--- src/rtl/mips_pkg.sv ---
// Shared mips32 definitions: nop encoding, fetch FSM states, default reset PC.
package mips_pkg;

    localparam logic [31:0] NOP              = 32'h0000_0000;
    localparam logic [31:0] DEFAULT_RESET_PC = 32'h0000_0000;

    typedef enum logic [1:0] {
        FETCH    = 2'd0,
        WAIT_MEM = 2'd1,
        DRAIN    = 2'd2
    } fetch_state_t;

    // Low two bits of a branch/jump target are don't-care; force word alignment.
    function automatic logic [31:0] word_align(input logic [31:0] addr);
        return addr & 32'hFFFF_FFFC;
    endfunction

endpackage

--- src/rtl/fetch_unit_if_id_reg.sv ---
// IF/ID pipeline register. Priority: reset > hold > flush (bubble) > load.
module if_id_reg
    import mips_pkg::*;
(
    input  logic        clock,
    input  logic        reset,
    input  logic        hold,
    input  logic        flush,
    input  logic        load,
    input  logic [31:0] instr,
    input  logic [31:0] pc4,
    output logic [31:0] if_id_instr,
    output logic [31:0] if_id_pc4,
    output logic        if_id_valid
);

    logic [31:0] instr_reg;
    logic [31:0] pc4_reg;
    logic        valid_reg;

    always_ff @(posedge clock) begin
        if (reset) begin
            instr_reg <= NOP;
            pc4_reg   <= '0;
            valid_reg <= 1'b0;
        end else if (!hold) begin
            if (flush) begin
                instr_reg <= NOP;
                pc4_reg   <= '0;
                valid_reg <= 1'b0;
            end else if (load) begin
                instr_reg <= instr;
                pc4_reg   <= pc4;
                valid_reg <= 1'b1;
            end
        end
    end

    assign if_id_instr = instr_reg;
    assign if_id_pc4   = pc4_reg;
    assign if_id_valid = valid_reg;

endmodule

--- src/rtl/fetch_unit.sv ---
// mips32 instruction-fetch stage: PC, imem request handshake, branch redirect
// with wrong-path squash, and IF/ID register control.
module fetch_unit
    import mips_pkg::*;
#(
    parameter logic [31:0] RESET_PC = DEFAULT_RESET_PC
) (
    input  logic        clock,
    input  logic        reset,
    input  logic        isBranch,
    input  logic [31:0] target,
    input  logic        stall,
    output logic [31:0] imem_addr,
    output logic        imem_req,
    input  logic        imem_ready,
    input  logic [31:0] imem_data,
    output logic [31:0] if_id_instr,
    output logic [31:0] if_id_pc4,
    output logic        if_id_valid
);

    fetch_state_t state_reg;
    logic [31:0]  pc_reg;
    logic [31:0]  saved_reg;
    logic         req_reg;

    logic [31:0]  target_aligned;
    logic [31:0]  pc_plus4;
    logic         ifid_hold;
    logic         ifid_flush;
    logic         ifid_load;

    assign target_aligned = word_align(target);
    assign pc_plus4       = pc_reg + 32'd4;

    // The address bus is purely the PC register, so it cannot move mid-request.
    assign imem_addr = pc_reg;
    assign imem_req  = req_reg;

    always_comb begin
        ifid_hold  = 1'b1;
        ifid_flush = 1'b0;
        ifid_load  = 1'b0;
        if (req_reg) begin
            if (state_reg == DRAIN) begin
                ifid_hold  = stall;
                ifid_flush = !stall;
            end else if (!stall) begin
                ifid_hold = 1'b0;
                if (!isBranch && imem_ready) begin
                    ifid_load = 1'b1;
                end else begin
                    ifid_flush = 1'b1;
                end
            end
        end
    end

    always_ff @(posedge clock) begin
        if (reset) begin
            state_reg <= FETCH;
            pc_reg    <= RESET_PC;
            saved_reg <= '0;
            req_reg   <= 1'b0;
        end else begin
            req_reg <= 1'b1;
            // Nothing is outstanding in the first cycle after reset, so responses are ignored.
            if (req_reg) begin
                case (state_reg)
                    FETCH, WAIT_MEM: begin
                        if (!stall) begin
                            if (isBranch) begin
                                if (imem_ready) begin
                                    pc_reg    <= target_aligned;
                                    state_reg <= FETCH;
                                end else begin
                                    saved_reg <= target_aligned;
                                    state_reg <= DRAIN;
                                end
                            end else if (imem_ready) begin
                                pc_reg    <= pc_plus4;
                                state_reg <= FETCH;
                            end else begin
                                state_reg <= WAIT_MEM;
                            end
                        end
                    end
                    DRAIN: begin
                        // A newer branch decision replaces the saved target, even on the drain cycle.
                        if (isBranch && !stall) begin
                            saved_reg <= target_aligned;
                        end
                        if (imem_ready) begin
                            pc_reg    <= (isBranch && !stall) ? target_aligned : saved_reg;
                            state_reg <= FETCH;
                        end
                    end
                    default: state_reg <= FETCH;
                endcase
            end
        end
    end

    if_id_reg u_if_id_reg (
        .clock       (clock),
        .reset       (reset),
        .hold        (ifid_hold),
        .flush       (ifid_flush),
        .load        (ifid_load),
        .instr       (imem_data),
        .pc4         (pc_plus4),
        .if_id_instr (if_id_instr),
        .if_id_pc4   (if_id_pc4),
        .if_id_valid (if_id_valid)
    );

endmodule

--- config.mk ---
export PLATFORM = asap7
export DESIGN_NAME = fetch_unit
export DESIGN_NICKNAME = d
export VERILOG_FILES = /design/src/rtl/mips_pkg.sv /design/src/rtl/fetch_unit_if_id_reg.sv /design/src/rtl/fetch_unit.sv
export SDC_FILE = /design/constraint.sdc
export NUM_CORES = 1
export LEC_CHECK = 0
export ABC_CLOCK_PERIOD_IN_PS = 275
export BUFFER_PORTS_ARGS = -buffer_cell BUFx2_ASAP7_75t_R
export CORE_AREA = 1.2 1.2 19.4 19.6
export CORNER = TC
export CTS_CLUSTER_SIZE = 20
export DETAILED_ROUTE_END_ITERATION = 8
export DIE_AREA = 0 0 20.6 20.8
export PLACE_DENSITY_LB_ADDON = 0.2
export SYNTH_ARGS = -nofsm -noshare
export SYNTH_HDL_FRONTEND = slang
export SYNTH_SLANG_ARGS = --single-unit
--- constraint.sdc ---
# times in ps, capacitances in fF
create_clock -name clock -period 275 [get_ports clock]
set_input_delay 55 -clock clock [delete_from_list [all_inputs] [get_ports clock]]
set_output_delay 55 -clock clock [all_outputs]
set_load 2 [all_outputs]
==> results_dict.tcl, run 1 <==
set metrics [dict create \
    area.sequential_um2 38.5 \
    cts_tree "built" \
    cts.path.max_buffers 2 \
    cts.reportedPaths.clkPinSlew_ps 17 \
    totalWireLength_um 2780 \
    worst-path-max-fanout 7 \
    multi_input_area_um2 49.5 \
    synth_compound_area_share_pct 28.4 \
    post-route-period-util_pct 106 \
    globalRoute.totalOverflow 0 \
    mostFrequentLayoutCells "BUFx2_ASAP7_75t_R (184), DFFHQNx1_ASAP7_75t_R (131), INVx1_ASAP7_75t_R (119)" \
    netlist_top_cells_area "DFFHQNx1_ASAP7_75t_R (40%), OA211x2_ASAP7_75t_R (7.0%), AND2x2_ASAP7_75t_R (5.9%)" \
    io_buffers 164 \
    timing_max_transition_violations_final 0 \
    remaining_drcs 0 \
    vdd_ir_drop_max_mv 4.60 \
    layout_commonest_cell "BUFx2_ASAP7_75t_R" \
    outcome "finished with violations" \
    netSwitchingFraction_pct 26.0 \
    drt_iter0_markers 152 \
    gr-usage-all-layers_pct 7.64 \
    max_cap_violations 0 \
    p_leak_uw 0.137 \
    postSynthNetCount 831 \
    layout-drive-gt1-share_pct 53.3 \
    vias_per_cell 6.72 \
    power.clock.fraction_pct 43.8 \
    gp_routability_congestion 0.547 \
    classification_of_the_worst_slack_hold_path "input port to flop" \
    final_hold_viol_count 0 \
    route.vias.total 8005 \
    netlist_instances 762 \
    grt_max_degree 45 \
    post-route-worst-setup-slack_ps -16.4 \
    max_clock_freq_mhz 3430 \
    tightestPinTransition_ps 64.9 \
    slowest_stage_delay_cp_ps 60 \
    kind_of_end_point_of_the_critical_path "flop" \
    cell_internal_pwr_uw 1090 \
    final_util_pct 40.1 \
    post_synth_and_or_nand_nor_area_fraction_pct 18.8 \
    crit_path_start_kind "flop" \
    placed_wire_length_estimate_um 2040 \
    io-pin-count 167 \
    violations "setup timing" \
    clock_sink_count 132 \
    synth-warning-count 1 \
    share_seq_of_total_power_pct 41.2 \
    die_height_um 20.8 \
    master_of_the_slowest_instance_on_the_critical_path "OR4x2_ASAP7_75t_R" \
    grt_pass1_wl_um 4060 \
    synthXorXnorAreaFrac_pct 2.82 \
    net_switching_power_of_the_design_uw 383 \
    cts-buffers-inserted 17 \
    rsz_0062_raised_after_global_routing "yes" \
    fin_crit_ps 291 \
    area_growth_pct 35.3 \
    setup_total_negative_slack_ps -93.0 \
    floorplan.rows 67 \
    synth_largest_type_area_fraction_pct 39.6 \
    initial_utilization_pct 29.6 \
    clk_latency_ps 86 \
    synth_fa_ha_area_share_pct 0 \
    setup.worst_path.class "flop to flop" \
    antenna-diode-count 0 \
    cp.arrival_ps 370 \
    mean_cell_area_of_the_mapped_netlist_um2 0.128 \
    h_tree_depth 4 \
    synth_seq_cells 132 \
    synth_comb_area_leader "compound AO/OA/AOI/OAI gates" \
    die_area_um2 428 \
    netlist-cell-type-count 33 \
    slew_headroom_pct 79.7 \
    timing.critical_path.cells "OR4x2 > OR3x2 > OR3x1 > OR5x1 > OA211x2" \
    finalClockSkew_ps 6.32 \
    synth_top_area_cell "DFFHQNx1_ASAP7_75t_R" \
    cellPowerDensity_mw_per_mm2 11200 \
    fp.coreArea_um2 328 \
    finalNetCount 1114 \
    report.final.setup_viol 16 \
    worst-endpoint-required_ps 353 \
    die_x_um 20.6 \
    ctsRootBufferMaster "BUFx4_ASAP7_75t_R" \
    routedWlPerCell_um 2.33 \
    number_of_global_route_vias_before_repair 7063 \
    power.share.combinational_pct 15.0 \
    synth_seq_area_share_pct 39.6 \
    postRouteAntennaNets 0 \
    mappedNetlistArea_um2 97.3 \
    first_pass_iters 4 \
    nFillCells 1670 \
]
-- cell type report --
type                            count  area share (%)
Timing Repair Buffer              321            21.0
Inverter                          130            4.48
Sequential cell                   132            29.3
Clock inverter                     10            1.05
Clock buffer                       22            3.59
Tap cell                          134            2.97
Multi-Input combinational cell    443            37.6
-- what timing repair did --
action / 4_1_cts / 5_1_grt
setup buffers: 18 / 14
gates resized for setup: 27 / 23
endpoints found under the hold margin: 11 / 16
endpoints found under the setup margin: 71 / 76
gates cloned: 2 / 2
hold buffers: 11 / 16
pin swaps: 18 / 18
-- per-stage QoR --
stage	setup slack [ps]	hold slack (ps)	power, uW	instances	cell area (um2)
after floorplan	-27.2	58.5	749	762	97.6
after global placement	-15.0	60.3	824	1098	119
after detailed placement	-15.7	60.2	824	1098	119
after CTS	-16.6	0.0154	1470	1161	128
after global routing	-20.0	0.202	1510	1192	132
final	-16.4	4.07	1470	1192	132
-- kinds of logic after synthesis --
| logic type | count (synthesis) |
|---|---|
| simple gates | 200 |
| flops | 132 |
| xor+xnor | 17 |
| buf+inv | 189 |
| compound gates | 224 |
-- routing by layer --
metal	wire length [um]	part of all wire, %	global-route usage [%]	vias up
M7	0	0	0	-
M6	0	0	0	0
M5	97	3.5	2.19	0
M4	201	7.2	2.58	94
M3	1200	43	13.5	429
M2	1280	46	19.2	4280
M1	-	-	-	3202
-- worst max-delay path, delay by kind of cell, from the launching register on --
kind | cells | cell delay [ps]
DFF | 1 | 53
and+or+nand+nor | 4 | 192
AOI/OAI and AO/OA | 1 | 36
-- cell usage after synthesis --
master                instances
DFFHQNx1_ASAP7_75t_R        132
AO222x2_ASAP7_75t_R           1
AO221x1_ASAP7_75t_R          14
AO21x1_ASAP7_75t_R           18
AOI22x1_ASAP7_75t_R           1
NAND2x1_ASAP7_75t_R          49
AO22x1_ASAP7_75t_R           40
AND3x1_ASAP7_75t_R           14
OA211x2_ASAP7_75t_R          58
AO211x2_ASAP7_75t_R           1
OR5x1_ASAP7_75t_R            13
AND4x1_ASAP7_75t_R            4
AO31x2_ASAP7_75t_R            1
BUFx2_ASAP7_75t_R            57
OA31x2_ASAP7_75t_R            1
NOR2x1_ASAP7_75t_R           11
XNOR2x1_ASAP7_75t_R           1
AO32x1_ASAP7_75t_R           15
XNOR2x2_ASAP7_75t_R          16
BUFx6f_ASAP7_75t_R            2
AOI221x1_ASAP7_75t_R          5
AOI21x1_ASAP7_75t_R           5
AND2x2_ASAP7_75t_R           66
OR4x1_ASAP7_75t_R            14
OAI21x1_ASAP7_75t_R          15
OAI22x1_ASAP7_75t_R           9
OR2x2_ASAP7_75t_R            10
OR4x2_ASAP7_75t_R             2
OR3x1_ASAP7_75t_R            16
OA21x2_ASAP7_75t_R           33
AOI211x1_ASAP7_75t_R          7
INVx1_ASAP7_75t_R           130
NOR3x1_ASAP7_75t_R            1
-- worst paths after layout --
path | slack (ps) | end | depth (start not counted) | start
min | 4 | saved_reg[30] | 2 | target[30]
max reg2reg | -16 | imem_addr[31] | 5 | imem_addr[9]
min reg2reg | 61 | saved_reg[1] | 2 | saved_reg[1]
max | -16 | imem_addr[31] | 5 | imem_addr[9]
-- power by group through the flow --
stage	Clock [uW]	Combinational (uW)	Sequential [uW]
after global placement	0	198	626
final	646	221	607
after detailed placement	0	198	626
after global routing	674	231	607
after floorplan	0	121	627
after CTS	653	209	607
Power figures use the tool's default switching activity.
==> run 2: changes to the inputs <==
--- a/config.mk
+++ b/config.mk
@@ -6,12 +6,13 @@
 export NUM_CORES = 1
 export LEC_CHECK = 0
 export ABC_CLOCK_PERIOD_IN_PS = 275
-export BUFFER_PORTS_ARGS = -buffer_cell BUFx2_ASAP7_75t_R
+export BUFFER_PORTS_ARGS = -buffer_cell BUFx4_ASAP7_75t_R
 export CORE_AREA = 1.2 1.2 19.4 19.6
 export CORNER = TC
 export CTS_CLUSTER_SIZE = 20
 export DETAILED_ROUTE_END_ITERATION = 8
 export DIE_AREA = 0 0 20.6 20.8
+export HOLD_SLACK_MARGIN = 10.0
 export PLACE_DENSITY_LB_ADDON = 0.2
 export SYNTH_ARGS = -nofsm -noshare
 export SYNTH_HDL_FRONTEND = slang
==> results_dict.tcl, run 2 (same netlist as run 1, synthesis figures left out) <==
set metrics [dict create \
    timing_max_transition_violations_final 0 \
    drt_iter0_markers 171 \
    classification_of_the_worst_slack_hold_path "input port to flop" \
    die_x_um 20.6 \
    cellPowerDensity_mw_per_mm2 10700 \
    busiest_layer "M2" \
    placed_wire_length_estimate_um 2060 \
    fin_crit_ps 291 \
    grt_pass1_wl_um 4100 \
    master_of_the_slowest_instance_on_the_critical_path "OR4x2_ASAP7_75t_R" \
    rsz_0062_raised_after_global_routing "yes" \
    cts_tree "built" \
    p_leak_uw 0.156 \
    worst-endpoint-required_ps 356 \
    placement.cell_area_um2 123 \
    grt_max_degree 47 \
    slew_headroom_pct 79.3 \
    power.share.combinational_pct 16.6 \
    fin_area_um2 142 \
    globalRoute.totalOverflow 0 \
    slowest_stage_delay_cp_ps 61 \
    cell_internal_pwr_uw 1100 \
    cts.reportedPaths.clkPinSlew_ps 17 \
    timing.critical_path.cells "OR4x2 > OR3x1 > OR3x1 > OR5x1 > OA211x2" \
    cts-buffers-inserted 17 \
    outcome "finished with violations" \
    post-route-worst-setup-slack_ps -15.8 \
    die_height_um 20.8 \
    worst-path-max-fanout 8 \
    die_area_um2 428 \
    finalNetCount 1155 \
    crit_path_start_kind "flop" \
    non_filler_cells_final 1233 \
    h_tree_depth 4 \
    post-route-period-util_pct 106 \
    floorplan.rows 67 \
    ctsRootBufferMaster "BUFx4_ASAP7_75t_R" \
    setup.worst_path.class "flop to flop" \
    area_growth_pct 45.8 \
    vias_per_cell 6.67 \
    max_clock_freq_mhz 3440 \
    report.final.setup_viol 50 \
    netSwitchingFraction_pct 27.6 \
    max_cap_violations 0 \
    final_hold_viol_count 0 \
    layout-drive-gt1-share_pct 55.7 \
    gp_routability_congestion 0.561 \
    antenna-diode-count 0 \
    whs_ps 14.1 \
    placedCellCount 1099 \
    cts.path.max_buffers 2 \
    mostFrequentLayoutCells "BUFx4_ASAP7_75t_R (159), DFFHQNx1_ASAP7_75t_R (130), INVx1_ASAP7_75t_R (116)" \
    first_pass_iters 4 \
    dp_slack_ps -10.6 \
    share_seq_of_total_power_pct 40.1 \
    postRouteAntennaNets 0 \
    nFillCells 1653 \
    clock_sink_count 132 \
    cpMostUsedCell "OR3x1_ASAP7_75t_R" \
    violations "setup timing" \
    kind_of_end_point_of_the_critical_path "flop" \
    grtUsagem2_pct 19.4 \
    remaining_drcs 0 \
    gr-usage-all-layers_pct 7.68 \
    net_switching_power_of_the_design_uw 417 \
    io-pin-count 167 \
    power.clock.fraction_pct 43.3 \
    tightestPinTransition_ps 66.3 \
    layout_commonest_cell "BUFx4_ASAP7_75t_R" \
    route.vias.total 8226 \
    clk_latency_ps 87 \
    initial_utilization_pct 29.6 \
    grt_use_m3_pct 13.7 \
    routedWlPerCell_um 2.33 \
    grtUsagem4_pct 2.26 \
    cp.arrival_ps 372 \
    io_buffers 164 \
    totalWireLength_um 2880 \
    number_of_global_route_vias_before_repair 7260 \
    vdd_ir_drop_max_mv 3.93 \
    finalClockSkew_ps 6.29 \
    fp.coreArea_um2 328 \
]
run 2: layout make-up:
| class | instances | area [um2] | area share (%) |
|---|---|---|---|
| sequential | 132 | 38.5 | 27.2 |
| timing repair buffer | 363 | 36.6 | 25.8 |
| clock inverter | 13 | 3.19 | 2.25 |
| multi-input combinational | 442 | 49.4 | 34.8 |
| inverter | 130 | 5.98 | 4.21 |
| tap | 134 | 3.91 | 2.75 |
| clock buffer | 19 | 4.24 | 2.99 |
run 2: final timing paths:
path / start / to / slack [ps] / depth (start not counted)
max reg2reg: imem_addr[8] / imem_addr[31] / -16 / 5
min reg2reg: saved_reg[0] / saved_reg[0] / 61 / 2
min: imem_data[3] / u_if_id_reg.if_id_instr[3] / 14 / 3
max: imem_addr[8] / imem_addr[31] / -16 / 5
run 2: critical path, delay by kind of cell (launching register included):
kind,cells,cell delay [ps]
simple gates,4,193
flops,1,54
compound gates,1,36
run 2: metrics by stage:
step / total power, uW / utilization [%] / TNS [ps]
after floorplan: 749 / - / -222
after global placement: 838 / 37.5 / -115
after detailed placement: 838 / 37.5 / -119
after CTS: 1500 / 41.2 / -266
after global routing: 1550 / 43.2 / -756
final: 1510 / 43.2 / -371
run 2: timing repair:
action | in CTS | in global routing
cloned | 3 | 9
endpoints found under the setup margin | 39 | 129
gates resized for setup | 25 | 64
setup buffers | 9 | 20
endpoints found under the hold margin | 42 | 22
hold buffers | 40 | 22
pin swaps | 24 | 36
run 2: metal layers:
metal	vias up	wire length (um)
M1	3279	-
M2	4474	1300
M3	384	1290
M4	89	188
M5	0	98
M6	0	0
M7	-	0
run 2: power by group through the flow:
stage / Sequential (uW) / Clock (uW) / Combinational [uW]
after global placement: 626 / 0 / 212
after global routing: 606 / 684 / 263
after floorplan: 627 / 0 / 121
final: 606 / 656 / 251
after CTS: 606 / 664 / 229
after detailed placement: 626 / 0 / 212
==> run 3: changes to the inputs <==
--- a/config.mk
+++ b/config.mk
@@ -5,7 +5,7 @@
 export SDC_FILE = /design/constraint.sdc
 export NUM_CORES = 1
 export LEC_CHECK = 0
-export ABC_CLOCK_PERIOD_IN_PS = 275
+export ABC_CLOCK_PERIOD_IN_PS = 280
 export BUFFER_PORTS_ARGS = -buffer_cell BUFx4_ASAP7_75t_R
 export CORE_AREA = 1.2 1.2 19.4 19.6
 export CORNER = TC
@@ -14,6 +14,8 @@
 export DIE_AREA = 0 0 20.6 20.8
 export HOLD_SLACK_MARGIN = 10.0
 export PLACE_DENSITY_LB_ADDON = 0.2
+export SLEW_MARGIN = 20
 export SYNTH_ARGS = -nofsm -noshare
 export SYNTH_HDL_FRONTEND = slang
 export SYNTH_SLANG_ARGS = --single-unit
+export TNS_END_PERCENT = 1
==> constraint.sdc (replaced) <==
# times in ps, capacitances in fF
create_clock -name clock -period 280 [get_ports clock]
set_input_delay 56 -clock clock [delete_from_list [all_inputs] [get_ports clock]]
set_output_delay 56 -clock clock [all_outputs]
set_load 2 [all_outputs]
==> results_dict.tcl, run 3 (same netlist as run 1, synthesis figures left out) <==
set metrics [dict create \
    nFillCells 1625 \
    violations "setup timing" \
    remaining_drcs 0 \
    slew_headroom_pct 78.5 \
    die_area_um2 428 \
    clk_latency_ps 86 \
    worstRegToRegCells 5 \
    number_of_global_route_vias_before_repair 6967 \
    cts.path.max_buffers 2 \
    gp_routability_congestion 0.545 \
    max_cap_violations 0 \
    postRouteAntennaNets 0 \
    placed_wire_length_estimate_um 2070 \
    worst_r2r_endpoint "imem_addr[31]" \
    initial_utilization_pct 29.6 \
    die_x_um 20.6 \
    io-pin-count 167 \
    io_buffers 164 \
    master_of_the_slowest_instance_on_the_critical_path "DFFHQNx1_ASAP7_75t_R" \
    min_delay_path_depth 3 \
    ctsRootBufferMaster "BUFx4_ASAP7_75t_R" \
    cts.reportedPaths.clkPinSlew_ps 16 \
    post-route-period-util_pct 103 \
    fp.coreArea_um2 328 \
    final_hold_viol_count 0 \
    area_growth_pct 36.1 \
    slowest_stage_delay_cp_ps 69 \
    cts_tree "built" \
    routedWlPerCell_um 2.32 \
    non_filler_cells_final 1171 \
    timing.hold.worst_endpoint "u_if_id_reg.if_id_instr[13]" \
    kind_of_end_point_of_the_critical_path "flop" \
    classification_of_the_worst_slack_hold_path "input port to flop" \
    h_tree_depth 4 \
    layout_commonest_cell "BUFx4_ASAP7_75t_R" \
    setup.worst_path.class "flop to flop" \
    clock_sink_count 132 \
    route.vias.total 7918 \
    finalClockSkew_ps 6.19 \
    whs_ps 16.1 \
    timing_max_transition_violations_final 0 \
    timing.critical_path.buf_inv 0 \
    die_height_um 20.8 \
    outcome "finished with violations" \
    critical_path.reg2reg.startpoint "imem_addr[14]" \
    fin_crit_ps 289 \
    p_leak_uw 0.140 \
    placement.cell_area_um2 122 \
    fin_area_um2 132 \
    crit_path_start_kind "flop" \
    worst-endpoint-required_ps 357 \
    first_pass_iters 4 \
    layout-drive-gt1-share_pct 52.0 \
    antenna-diode-count 0 \
    gr-usage-all-layers_pct 7.60 \
    grt_pass1_wl_um 4050 \
    drt_iter0_markers 209 \
    tightestPinTransition_ps 68.9 \
    cp.arrival_ps 366 \
    totalWireLength_um 2720 \
    worst-path-max-fanout 6 \
    grt_max_degree 44 \
    placedCellCount 1090 \
    cts-buffers-inserted 17 \
    globalRoute.totalOverflow 0 \
    mostFrequentLayoutCells "BUFx4_ASAP7_75t_R (163), DFFHQNx1_ASAP7_75t_R (131), INVx1_ASAP7_75t_R (121)" \
    vdd_ir_drop_max_mv 3.63 \
    report.final.setup_viol 8 \
    cellPowerDensity_mw_per_mm2 11200 \
    ff2ff_setup_slack_ps -9 \
    origin_of_the_worst_min_delay_path "imem_data[13]" \
    timing.critical_path.cells "OR5x1 > OR4x1 > OR3x1 > OR5x1 > OA211x2" \
    finalNetCount 1093 \
    max_clock_freq_mhz 3460 \
    timing.critical_path.max_delay_family "simple AND/OR/NAND/NOR gates" \
    final_util_pct 40.3 \
    floorplan.rows 67 \
    post-route-worst-setup-slack_ps -9.29 \
    cpMostUsedCell "OR5x1_ASAP7_75t_R" \
    dp_slack_ps -17.4 \
    rsz_0062_raised_after_global_routing "yes" \
    vias_per_cell 6.76 \
]
-- run 3: layout make-up --
class | count | area (um2) | share of cell area (%)
clock buffer | 25 | 5.54 | 4.19
clock inverter | 7 | 0.583 | 0.441
inverter | 130 | 5.82 | 4.40
multi-input combinational | 442 | 49.0 | 37.0
sequential | 132 | 38.5 | 29.1
tap | 134 | 3.91 | 2.95
timing repair buffer | 301 | 29.0 | 21.9
-- run 3: routing by layer --
layer	vias up	track usage, %	routed length [um]
M6	0	0	0
M2	4270	18.8	1240
M5	0	2.00	92
M3	402	13.6	1180
M4	90	2.82	209
M1	3156	-	-
M7	-	0	0
-- run 3: power by group --
| group | total [uW] | internal, uW | switching [uW] | leakage, uW |
|---|---|---|---|---|
| Sequential | 597 | 585 | 12.0 | 0.0292 |
| Clock | 670 | 426 | 244 | 0.00904 |
| Combinational | 219 | 118 | 101 | 0.102 |
| Total | 1490 | 1130 | 357 | 0.140 |
-- run 3: what timing repair did --
action                                 4_1_cts  5_1_grt
pin swaps                                   10        9
setup endpoints to repair                   34       35
cloned                                       1        0
setup buffers                                4        2
endpoints found under the hold margin       28       14
hold buffers                                28       14
gates resized for setup                     11        8
-- run 3: worst max-delay path by stage --
stage             startpoint             to  slack, ps  depth (start not counted)
6_report       imem_addr[14]  imem_addr[31]         -9                          5
5_1_grt         imem_addr[9]  imem_addr[18]        -16                          6
4_1_cts         imem_addr[9]  imem_addr[18]        -10                          6
3_5_place_dp    state_reg[1]  imem_addr[13]        -17                          6
3_3_place_gp    state_reg[1]   imem_addr[4]        -16                          6
2_1_floorplan   imem_addr[3]  imem_addr[31]        -22                          7
-- run 3: worst min-delay path, stage by stage --
cell and delay (ps):
BUFx4_ASAP7_75t_R 21, AO22x1_ASAP7_75t_R 18, AND2x2_ASAP7_75t_R 18
-- run 3: stage by stage --
stage	setup TNS, ps	total power (uW)
floorplan	-300	734
global placement	-224	821
detailed placement	-239	821
CTS	-41.4	1490
global route	-146	1530
finish	-35.9	1490
